$ cat config.mk
export PLATFORM = asap7
export DESIGN_NAME = dsm1_mod
export DESIGN_NICKNAME = d
export VERILOG_FILES = /design/src/rtl/dsm1_mod.sv
export SDC_FILE = /design/constraint.sdc
export NUM_CORES = 1
export LEC_CHECK = 0
export ABC_AREA = 1
export BUFFER_PORTS_ARGS = -buffer_cell BUFx2_ASAP7_75t_R
export CAP_MARGIN = 20
export CELL_PAD_IN_SITES_DETAIL_PLACEMENT = 0
export CELL_PAD_IN_SITES_GLOBAL_PLACEMENT = 1
export CORE_MARGIN = 1.5
export CORE_UTILIZATION = 40
export CORNER = TC
export DETAILED_ROUTE_END_ITERATION = 12
export GPL_TIMING_DRIVEN = 0
export PLACE_DENSITY = 0.76
export SYNTH_ARGS = -nofsm -noshare
export SYNTH_HDL_FRONTEND = slang
export SYNTH_SLANG_ARGS = --single-unit
$ cat constraint.sdc
# times in ps, capacitances in fF
create_clock -name clk -period 330 [get_ports clk]
set_input_delay 16.5 -clock clk [delete_from_list [all_inputs] [get_ports clk]]
set_output_delay 16.5 -clock clk [all_outputs]
set_load 1 [all_outputs]
$ cat src/rtl/dsm1_mod.sv
// dsm1_mod: first-order delta-sigma modulator core.
// Accepts 16-bit unsigned PCM samples over valid/ready. Each sample is held for OSR
// modulator ticks. Every tick the held sample is added into a 16-bit phase accumulator,
// and the carry out of that addition becomes the registered 1-bit output stream.
module dsm1_mod #(
  parameter int OSR = 64  // legal range 2..65535
) (
  input  logic        clk,
  input  logic        rst,
  input  logic [15:0] din,
  input  logic        din_valid,
  output logic        din_ready,
  output logic        dout,
  output logic        underrun,
  input  logic        clr_underrun
);

  localparam int CW = (OSR > 1) ? $clog2(OSR) : 1;
  localparam logic [CW-1:0] CNT_LAST = CW'(OSR - 1);

  typedef enum logic [0:0] {
    S_IDLE = 1'b0,
    S_RUN  = 1'b1
  } state_t;

  state_t          r_state;
  logic [15:0]     r_x;
  logic [15:0]     r_acc;
  logic [CW-1:0]   r_cnt;
  logic            r_dout;
  logic            r_underrun;

  logic            w_boundary;
  logic [16:0]     w_sum;

  // Last tick of the current window: the only RUN cycle that may take a new sample.
  assign w_boundary = (r_state == S_RUN) && (r_cnt == CNT_LAST);

  // 17-bit sum; bit 16 is the carry that forms the bitstream.
  assign w_sum = {1'b0, r_acc} + {1'b0, r_x};

  // Ready is decoded from registered state only, never from din_valid.
  assign din_ready = (r_state == S_IDLE) || w_boundary;

  assign dout     = r_dout;
  assign underrun = r_underrun;

  // Sequencer, accumulator, carry capture and sticky underrun flag.
  always_ff @(posedge clk or posedge rst) begin
    if (rst) begin
      r_state    <= S_IDLE;
      r_x        <= 16'h0000;
      r_acc      <= 16'h0000;
      r_cnt      <= '0;
      r_dout     <= 1'b0;
      r_underrun <= 1'b0;
    end else begin
      // Clear is applied first so that a set on the same edge overrides it.
      if (clr_underrun) begin
        r_underrun <= 1'b0;
      end
      case (r_state)
        S_IDLE: begin
          // Capture only; the first accumulate happens on the following edge.
          if (din_valid) begin
            r_x     <= din;
            r_cnt   <= '0;
            r_state <= S_RUN;
          end
        end
        S_RUN: begin
          // Accumulate with the currently held sample, even on the boundary edge.
          r_dout <= w_sum[16];
          r_acc  <= w_sum[15:0];
          if (w_boundary) begin
            r_cnt <= '0;
            if (din_valid) begin
              r_x <= din;
            end else begin
              // No sample available: repeat the old one and flag it.
              r_underrun <= 1'b1;
            end
          end else begin
            r_cnt <= r_cnt + CW'(1);
          end
        end
        default: begin
          r_state <= S_IDLE;
        end
      endcase
    end
  end

endmodule

; Word level (Yosys, flattened, before mapping)
; Cells that the tools add are included.
[op_classes]
add_sub_neg = 2
n_reduce_logical = 2
eq_ne = 3
n_mux = 12
bitwise_logic = 1
[ops]
columns = cell, count
row1 = 16-bit two-way mux, 2
row2 = 16-bit case mux with 2 select lines, 1
row3 = 16-bit by 16-bit adder with 17-bit output, 1
row4 = 6-bit two-way mux, 2
row5 = 6-bit case mux with 2 select lines, 1
row6 = "6-bit by 1-bit adder with 6-bit output, second input constant", 1
row7 = "6-bit == test, second input constant", 1
row8 = 1-bit two-way mux, 6
row9 = "2-bit by 1-bit inequality test with 1-bit output, second input constant", 1
row10 = "2-bit inequality test, second input constant", 1
row11 = 1-bit logical AND, 1
row12 = 1-bit logical OR, 1
row13 = 1-bit NOT, 1
[totals]
word_cells = 26
out_inout_bits = 3
reg_bits = 41

; Longest topological paths before layout
; Gate-level depths: netlist of run 1.
[depth]
depth_word = 4
depth_mapped = 10
ltp_nobuf = 9

; Worst setup path after synthesis of run 1
; Ideal clock, no wire load.
[synth_timing]
kind = register -> register
startpoint = register r_cnt[1]
endpoint = register r_x[4]
setup_time_ps = 18.8
synth_period_minus_slack_ps = 276.5
path_slack_ps = 53.5
path_stages_with_launch = 10
t_arrival_ps = 257.7
path_cell_list = DFFASRHQNx1 NOR2x2 AND3x1 AND2x2 INVx2 OAI21x1 NAND2x2 BUFx6f NAND2x1 OA21x2
[synth_between]
elab_chain_len = 3
[synth_lines]
columns = item, line
row1 = start: declaration, 29  ; logic [CW-1:0] r_cnt;
row2 = start signal: assignment, 84  ; r_cnt <= r_cnt + CW'(1);
row3 = 6-bit == test, 37  ; assign w_boundary = (r_state == S_RUN) && (r_cnt == CNT_LAST);
row4 = 1-bit logical AND, 37
row5 = 2-bit by 1-bit inequality test with 1-bit output (no line), -
row6 = end signal: assignment, 66  ; r_x <= din;
row7 = end signal: assignment, 78  ; r_x <= din;
row8 = end: declaration, 27  ; logic [15:0] r_x;
; No other way between the ends.
; A chain may end at the register's enable or synchronous reset.

; Final worst setup path of run 1
[layout_timing]
startpoint = register r_acc[1]
endpoint = register r_acc[8]
[layout_between]
elab_chain_len = 1
[layout_lines]
columns = item, line
row1 = start: declaration, 28  ; logic [15:0] r_acc;
row2 = start signal: assignment, 74  ; r_acc <= w_sum[15:0];
row3 = 16-bit by 16-bit adder with 17-bit output, 40  ; assign w_sum = {1'b0, r_acc} + {1'b0, r_x};
; No other way between the ends.

==> out/qor.yml, run 1 <==
crit_type: "reg -> reg"
drtIter0Drc: 64
period_minus_slack_ps: 300.8
cts.path.max_buffers: 2
setup_viol: 0
tritoncts: "built"
vias: 3204
min_path_cells: 3
core-area_um2: 114.3
rrSetupSlack_ps: 29
crit_top_cell: "AO21x1"
hp-class: "in -> reg"
hold-path-endpoint: "r_state"
rsz0062_at_grt: "no"
avgRoutedWirePerCell_um: 1.588
cp.required_ps: 372
holdCritStartpoint: "din_valid"
totalWireLength_um: 864
cp_max_fo: 4
fmax_ghz: 3.324
period_share_pct: 91.15
regToRegEndpoint: "r_acc[8]"
clk_latency_ps: 59
area_growth_syn_to_layout_pct: 19.80
grt_pass1_vias: 3099
cap_violations: 0
root_buffer: "BUFx4"
grt_pass1_wl_um: 1451
die-area_um2: 192.7
ff2ff_path_depth: 6
worst_path_max_delay_cell: "DFFASRHQNx1"
status: "finished, violations left"
timing.hold.ws_ps: -0.05286
syn_inst: 358
finalSetupTns_ps: 0
tightest_slew_ps: 108.4
yosys_register_bits: 41
drtPass1Iterations: 3
crit_arrival_ps: 342
remaining_drc_errors: 0
initial_core_util_pct: 41.43
hold_violations: 1
dieHeight_um: 13.88
cts-htree-levels: 2
ant_nets: 0
r2r_start: "r_acc[1]"
clkTransAtPathRegs_ps: 30
io_buffer_count: 22
synth_area_um2: 47.36
cts_resized: 0
maxSlewViolCount: 0
grt_max_degree: 23
io_pins: 23
hpwl_um: 697.5
grt_usage_pct: 5.707
drive_above_1_share_pct: 33.05
final_cell_mix: "BUFx2, NAND2x1, NOR2x1"
finClkSkew_ps: 5.158
postSynthAreaPerCell_um2: 0.1323
row_count: 39
ys_seq_area_share_pct: 32.82
worst-path-buf-inv: 1
critical-path-top-delay-family: "compound AO/OA/AOI/OAI gates"
violations: "negative hold slack"
yosysUniqueCellTypes: 30
crit_chain: "INVx1, FAx1, OAI21x1, AO21x1, XOR2x2, AO21x1"
cts_buffers: 5
insertedDiodeCount: 0
cts_setup_buffers: 0
finalWeightedCongestion: 0.5461
yosys_warnings: 1
relSlewSlack_pct: 66.14
final_common_cell: "BUFx2"
worst_setup_path_start_kind: "flip-flop"
slowest_delay_ps: 80
critPathCaptureType: "flip-flop"
drt-vias-per-instance: 5.890
fin_nets: 486
fp.dieW_um: 13.88
cts.sinks: 41
grt.overflow.total: 0
==> cells by family after synthesis <==
logic type / Yosys count / share of synthesized area (%)
flip-flops: 41 / 32.82
adder cells (fa/ha/maj): 1 / 0.4310
other: 1 / 0.09236
AO/OA/AOI/OAI: 96 / 22.29
AND/OR/NAND/NOR: 139 / 27.06
XOR/XNOR: 34 / 11.55
buffers and inverters: 46 / 5.757
==> state kept, by name (all words and copies together), names as in the netlist <==
register	cells
r_acc	16
r_x	16
r_cnt	6
dout	1
r_state	1
underrun	1
==> layer usage <==
metal | vias to the layer above | GRT usage, % | routed length, µm
M2 | 1800 | 13.05 | 367
M7 | - | 0 | 0
M5 | 0 | 1.502 | 21
M6 | 0 | 0 | 0
M4 | 18 | 1.341 | 32
M3 | 70 | 11.78 | 443
M1 | 1316 | - | -
==> layout make-up <==
cell class,count,area (µm²)
Clock buffer,5,0.5103
Buffer,18,1.473
Clock inverter,3,0.2624
Fill cell,621,57.56
Tap cell,78,2.274
Timing Repair Buffer,60,4.564
Multi-Input combinational cell,270,29.04
Inverter,28,1.268
Sequential cell,41,15.54
Tie cell,41,1.793
==> cell usage after synthesis (all sizes together) <==
cell type	n	share of area [%]
NAND3	5	1.7
OAI22	1	0.31
OR3	1	0.18
NOR2	53	9.9
AO21	15	2.8
DFFASRHQN	41	33
AND2	6	1.1
AOI22	1	0.31
AOI21	16	3.9
OA21	18	3.9
AND3	3	0.55
OR2	6	1.1
OR4	1	0.22
XNOR2	13	4.4
OAI21	41	10
AO32	4	0.99
XOR2	21	7.1
INV	28	2.6
TIEHI	1	0.092
FA	1	0.43
AND4	1	0.22
NOR3	2	0.68
NAND2	61	11
BUF	18	3.1
==> how the worst max path moves through the flow <==
| stage | slack, ps | cells after the start | end | start |
|---|---|---|---|---|
| global placement | 37 | 6 | r_acc[8] | r_acc[1] |
| floorplan | 53 | 9 | r_x[4] | r_cnt[1] |
| global route | 18 | 9 | r_x[13] | r_cnt[0] |
| CTS | 31 | 6 | r_acc[8] | r_acc[1] |
| finish | 29 | 6 | r_acc[8] | r_acc[1] |
| detailed placement | 35 | 9 | r_x[4] | r_cnt[1] |
==> metrics by stage <==
stage | util [%] | setup slack (ps) | instance area [µm²] | hold slack [ps] | cells
finish | 49.64 | 29.19 | 56.73 | -0.05286 | 544
floorplan | - | 53.48 | 49.11 | 13.10 | 398
global route | 49.64 | 17.86 | 56.73 | 2.130 | 544
global placement | 46.36 | 37.27 | 52.98 | 29.53 | 498
CTS | 49.64 | 30.82 | 56.73 | 1.396 | 544
detailed placement | 46.60 | 35.21 | 53.26 | 30.26 | 499
==> worst min-delay path, cell delays in order <==
cell and delay (ps):
BUFx2 20, NOR2x1 22, INVx1 17
==> repair_timing <==
action	4_1_cts	5_1_grt
endpoints found under the setup margin	0	0
hold buffers	37	0
endpoints found under the hold margin	38	0
Power of run 1 is left out: the tool's default activity adds up to more than one toggle a clock period on the data nets, which glitch-free logic cannot reach.
==> inputs of run 2 (changes only) <==
--- a/config.mk
+++ b/config.mk
@@ -15,2 +15,3 @@
 export CORNER = TC
+export CTS_CLUSTER_SIZE = 24
 export DETAILED_ROUTE_END_ITERATION = 12
@@ -21 +22,2 @@
 export SYNTH_SLANG_ARGS = --single-unit
+export TNS_END_PERCENT = 5
==> constraint.sdc (replaced) <==
# times in ps, capacitances in fF
create_clock -name clk -period 330 [get_ports clk]
set_input_delay 99 -clock clk [delete_from_list [all_inputs] [get_ports clk]]
set_output_delay 99 -clock clk [all_outputs]
set_load 1 [all_outputs]
==> run 2 against run 1 <==
  * The run ends with negative setup slack unresolved
  * Hold slack improved by 44 ps
  * Fmax fell by 14%
  * Final area fell by 3.6%
  * Via count is 3.7% lower
  * Worst setup slack worse by 47 ps
  * Utilization is 1.8 points lower
  * Sequential share of layout area increased by 1.0 points
  * Register-to-register slack is essentially flat
  * First-iteration DRC count is 9.4% lower
  * Flip-flop and latch count did not move
  * Final cell count down 5.5%
  * Largest cell class unchanged
==> out/qor.yml, run 2 (same netlist as run 1, synthesis figures left out) <==
cts_hold_buffers: 0  # -100%
remaining_drc_errors: 0  # unchanged
avgRoutedWirePerCell_um: 1.669  # +5.1%
relSlewSlack_pct: 66.69  # +0.55 points
cap_violations: 0  # unchanged
hp-class: "in -> reg"
violations: "negative setup slack"
insertedDiodeCount: 0  # unchanged
cts_buffers: 5  # unchanged
fmax_ghz: 2.872  # -14%
area_growth_syn_to_layout_pct: 15.46
maxSlewViolCount: 0  # unchanged
drt-vias-per-instance: 6.006  # +2.0%
fp.dieW_um: 13.88  # unchanged
endpoint: "din_ready"
wl_m4_um: 38  # +19%
tightest_slew_ps: 106.6  # -1.749 ps
top_regs: "r_acc: 16 flops, r_x: 16 flops, r_cnt: 6 flops"
vias: 3087  # -3.7%
finClkSkew_ps: 4.914  # -0.2440 ps
cts-htree-levels: 2  # unchanged
fin_ws_ps: -18.22  # -47.41 ps
dieHeight_um: 13.88  # unchanged
place_ws_ps: 20.00  # -15.21 ps
critPathCaptureType: "output pin"
fillers: 609  # -1.9%
initial_core_util_pct: 41.43  # unchanged
worst_path_max_delay_cell: "DFFASRHQNx1"
finalWeightedCongestion: 0.5461  # unchanged
final_cell_mix: "NAND2x1, NOR2x1, OAI21x1, DFFASRHQNx1, TIEHIx1"
period_minus_slack_ps: 348.2  # +47.41 ps
final_cells: 514  # -5.5%
fin_nets: 456  # -6.2%
die-area_um2: 192.7  # unchanged
clkTransAtPathRegs_ps: 29  # about the same
ff2ff_path_depth: 6  # unchanged
io_buffer_count: 22  # unchanged
worst_setup_path_start_kind: "flip-flop"
cp.depth: 6  # unchanged
core-area_um2: 114.3  # unchanged
rrSetupSlack_ps: 30  # about the same
crit_chain: "NOR2x2, AND3x1, AND2x2, INVx2, OAI21x1, BUFx3"
cts.path.max_buffers: 2  # unchanged
cp_max_fo: 3  # -1
wl_m2_um: 362  # -1.4%
setup_viol: 1  # +1
worst-path-buf-inv: 2  # +1
period_share_pct: 105.5  # +14 points
root_buffer: "BUFx4"
finish.utilization_pct: 47.84  # -1.8 points
startpoint: "r_cnt[1]"
rsz0062_at_grt: "yes"
critical-path-top-delay-family: "flip-flops"
grt_pass1_wl_um: 1430  # -1.4%
drtIter0Drc: 58  # -9.4%
crit_arrival_ps: 249  # -93 ps
regToRegEndpoint: "r_acc[8]"
crit_type: "reg -> out"
drive_above_1_share_pct: 28.67  # -4.4 points
r2r_start: "r_acc[1]"
totalWireLength_um: 858  # -0.69%
m3WireLength_um: 435  # -1.8%
final_common_cell: "NAND2x1"
row_count: 39  # unchanged
tritoncts: "built"
cts.sinks: 41  # unchanged
hold_violations: 0  # -1
cp.required_ps: 231  # -141 ps
io_pins: 23  # unchanged
grt_pass1_vias: 2980  # -3.8%
grt_max_degree: 23  # unchanged
slowest_delay_ps: 77  # -3 ps
grt.overflow.total: 0  # unchanged
hpwl_um: 697.5  # unchanged
ant_nets: 0  # unchanged
clk_latency_ps: 59  # about the same
highest_layer: "M5"
drtPass1Iterations: 2  # -1
place_inst: 499  # unchanged
grt_usage_pct: 5.650  # -0.056 points
status: "finished, violations left"
## run 2: changes by cell type in the layout (fill, tap and decap cells not counted), sizes merged
cell | before | now
BUF | 83 | 53
## run 2: layout make-up
type / instances / area (µm²) / share of cell area [%]
well taps: 78 / 2.274 / 4.160
multi-input cells: 270 / 29.04 / 53.12
repair buffers: 30 / 2.493 / 4.560
clock inverters: 3 / 0.2624 / 0.4800
tie cells: 41 / 1.793 / 3.280
flip-flops and latches: 41 / 15.54 / 28.43
plain buffers: 18 / 1.473 / 2.693
clock buffers: 5 / 0.5103 / 0.9333
inverters: 28 / 1.283 / 2.347
## run 2: stage by stage
step                area (µm²)  TNS, ps  hold WS [ps]
floorplan                49.11        0         54.75
global placement         52.98        0         56.75
detailed placement       53.26        0         57.12
CTS                      54.49   -22.06         44.15
global route             54.68   -29.58         42.02
finish                   54.68   -18.22         43.77
## run 2: worst min path at each step
stage / startpoint / depth (start not counted) / to / slack (ps)
floorplan: underrun / 1 / underrun / 55
global placement: underrun / 1 / underrun / 57
detailed placement: underrun / 1 / underrun / 57
CTS: clr_underrun / 2 / underrun / 44
global route: clr_underrun / 2 / underrun / 42
finish: clr_underrun / 2 / underrun / 44
## run 2: routing by layer
metal / GRT usage (%) / up-vias
M7: 0 / -
M6: 0 / 0
M5: 1.502 / 0
M4: 1.321 / 18
M3: 11.57 / 81
M2: 13.03 / 1732
M1: - / 1256
## run 2: worst reg2reg max path: stages, from the launching register on
cell and delay [ps]:
DFFASRHQNx1 80, INVx1 32, FAx1 53, OAI21x1 28
AO21x1 37, XOR2x2 37, AO21x1 18
## run 2: timing repair
action	in CTS	in global routing
endpoints found under the setup margin	1	1
gates resized for setup	1	1
setup buffers	5	2
pin swaps	0	1
Power of run 2 is left out for the same reason.
==> inputs of run 3 (changes only) <==
Settings changed: CORE_UTILIZATION 40 to 45, GPL_TIMING_DRIVEN 0 to unset, PLACE_DENSITY 0.76 to 0.83.
==> run 3 against run 2 <==
  * The flow still finishes with violations (negative setup slack)
  * Die area fell by 8.8%
  * Final area decreased by 0.77%
  * Clock-buffer cell count rose by 1
  * Critical endpoint unchanged
  * Final cell count down 1.4%
  * Global-route usage is 0.31 points higher
  * Flip-flop and latch count unchanged
  * Critical path type unchanged
  * Critical path depth stayed put
  * Non-clock buffer count fell by 3
  * Via count grew 2.4%
==> out/qor.yml, run 3 (same netlist as run 1, synthesis figures left out) <==
status: "finished, violations left"
violations: "negative setup slack"
period_minus_slack_ps: 346.5  # -1.753 ps
tritoncts: "built"
worst_setup_path_start_kind: "flip-flop"
io_pins: 23  # unchanged
drt-vias-per-instance: 6.237  # +3.8%
avgRoutedWirePerCell_um: 1.625  # -2.6%
critPathCaptureType: "output pin"
relSlewSlack_pct: 59.75  # -6.9 points
clkTransAtPathRegs_ps: 45  # +15 ps
grt_max_degree: 42  # +83%
root_buffer: "BUFx2"
crit_chain: "NOR2x2, AND3x1, AND2x2, INVx2, OAI21x1, BUFx3"
cts.sinks: 41  # unchanged
critical-path-top-delay-family: "flip-flops"
hold_violations: 0  # unchanged
remaining_drc_errors: 0  # unchanged
cp.required_ps: 231  # about the same
core-area_um2: 102.0  # -11%
cts-htree-levels: 2  # unchanged
timing.hold.ws_ps: 40.54  # -3.231 ps
rsz0062_at_grt: "yes"
hp-class: "in -> reg"
fin_area_um2: 54.25  # -0.77%
cap_violations: 0  # unchanged
cts_hold_buffers: 0  # unchanged
final_cell_mix: "NAND2x1, NOR2x1, OAI21x1, DFFASRHQNx1, TIEHIx1"
tightest_slew_ps: 128.8  # +22.20 ps
clk_latency_ps: 58  # about the same
grt_pass1_wl_um: 1405  # -1.7%
grt_usage_pct: 5.961  # +0.31 points
fin_nets: 453  # -0.66%
placed_area_um2: 52.85  # -0.77%
slowest_delay_ps: 78  # about the same
vias: 3162  # +2.4%
worst-path-buf-inv: 2  # unchanged
worst_path_max_delay_cell: "DFFASRHQNx1"
fin_ws_ps: -16.47  # +1.753 ps
grt.overflow.total: 0  # unchanged
cp_max_fo: 2  # -1
die-area_um2: 175.8  # -8.8%
fp.dieW_um: 13.26  # -4.5%
period_share_pct: 105.0  # -0.53 points
crit_arrival_ps: 247  # -2 ps
dieHeight_um: 13.26  # -4.5%
area_growth_syn_to_layout_pct: 14.56
cts.path.max_buffers: 2  # unchanged
final_common_cell: "NAND2x1"
insertedDiodeCount: 0  # unchanged
setup_viol: 1  # unchanged
finalWeightedCongestion: 0.5524  # +1.2%
top_regs: "r_acc: 16 flops, r_x: 16 flops, r_cnt: 6 flops"
grtUsagem3_pct: 12.61  # +1.0 points
io_buffer_count: 22  # unchanged
crit_type: "reg -> out"
use_m4_pct: 1.538  # +0.22 points
ant_nets: 0  # unchanged
grt_use_m2_pct: 12.94  # -0.091 points
grt_pass1_vias: 3133  # +5.1%
drive_above_1_share_pct: 27.71  # -0.96 points
drtPass1Iterations: 3  # +1
maxSlewViolCount: 0  # unchanged
fmax_ghz: 2.886  # +0.51%
cts_buffers: 5  # unchanged
initial_core_util_pct: 46.45  # +5.0 points
grt.busiest_layer: "M2"
finClkSkew_ps: 7.075  # +2.160 ps
drtIter0Drc: 79  # +36%
totalWireLength_um: 824  # -4.0%
row_count: 37  # -5.1%
hpwl_um: 641.9  # -8.0%
==> run 3: cell types whose count changed in the layout (fill, tap and decap cells not counted) <==
cell / delta
BUFx3: +14
INVx4: -2
INVx2: -2
BUFx12f: -1
BUFx2: -10
BUFx6f: -1
INVx1: +2
BUFx10: +1
BUFx4: -5
INVx6: +1
==> run 3: repair_timing <==
action,CTS,global route
pin swaps,2,0
endpoints found under the setup margin,1,1
gates resized for setup,1,0
setup buffers,5,2
==> run 3: final cells by class <==
| class | instances | area (µm²) |
|---|---|---|
| clock buffers | 6 | 0.5686 |
| multi-input cells | 270 | 29.04 |
| fillers | 581 | 47.71 |
| tie cells | 41 | 1.793 |
| clock inverters | 2 | 0.2041 |
| flip-flops and latches | 41 | 15.54 |
| inverters | 28 | 1.254 |
| repair buffers | 45 | 3.689 |
| well taps | 74 | 2.158 |
==> run 3: through the flow <==
| stage | cells | worst slack (ps) | setup TNS, ps | utilization, % |
|---|---|---|---|---|
| after floorplan | 398 | 53.48 | 0 | - |
| after global placement | 492 | 25.25 | 0 | 51.84 |
| after detailed placement | 492 | 20.35 | 0 | 51.84 |
| after CTS | 505 | -18.95 | -18.95 | 53.04 |
| after global routing | 507 | -30.24 | -30.24 | 53.21 |
| final | 507 | -16.47 | -16.47 | 53.21 |
==> run 3: routing by layer <==
layer | vias up | wire length, µm
M1 | 1250 | -
M2 | 1785 | 329
M3 | 106 | 428
M4 | 21 | 41
M5 | 0 | 25
M6 | 0 | 0
M7 | - | 0
==> run 3: final timing paths <==
kind | from | endpoint | slack [ps] | cells past startpoint
worst max-delay path | r_cnt[0] | din_ready | -16 | 6
worst min-delay path | clr_underrun | underrun | 41 | 2
worst min register to register | underrun | underrun | 54 | 1
worst max register to register | r_cnt[0] | r_x[8] | 30 | 10
min in group asynchronous | rst | r_cnt[5] | 74 | 3
max in group asynchronous | rst | r_acc[8] | 214 | 3
Power of run 3 is left out for the same reason.
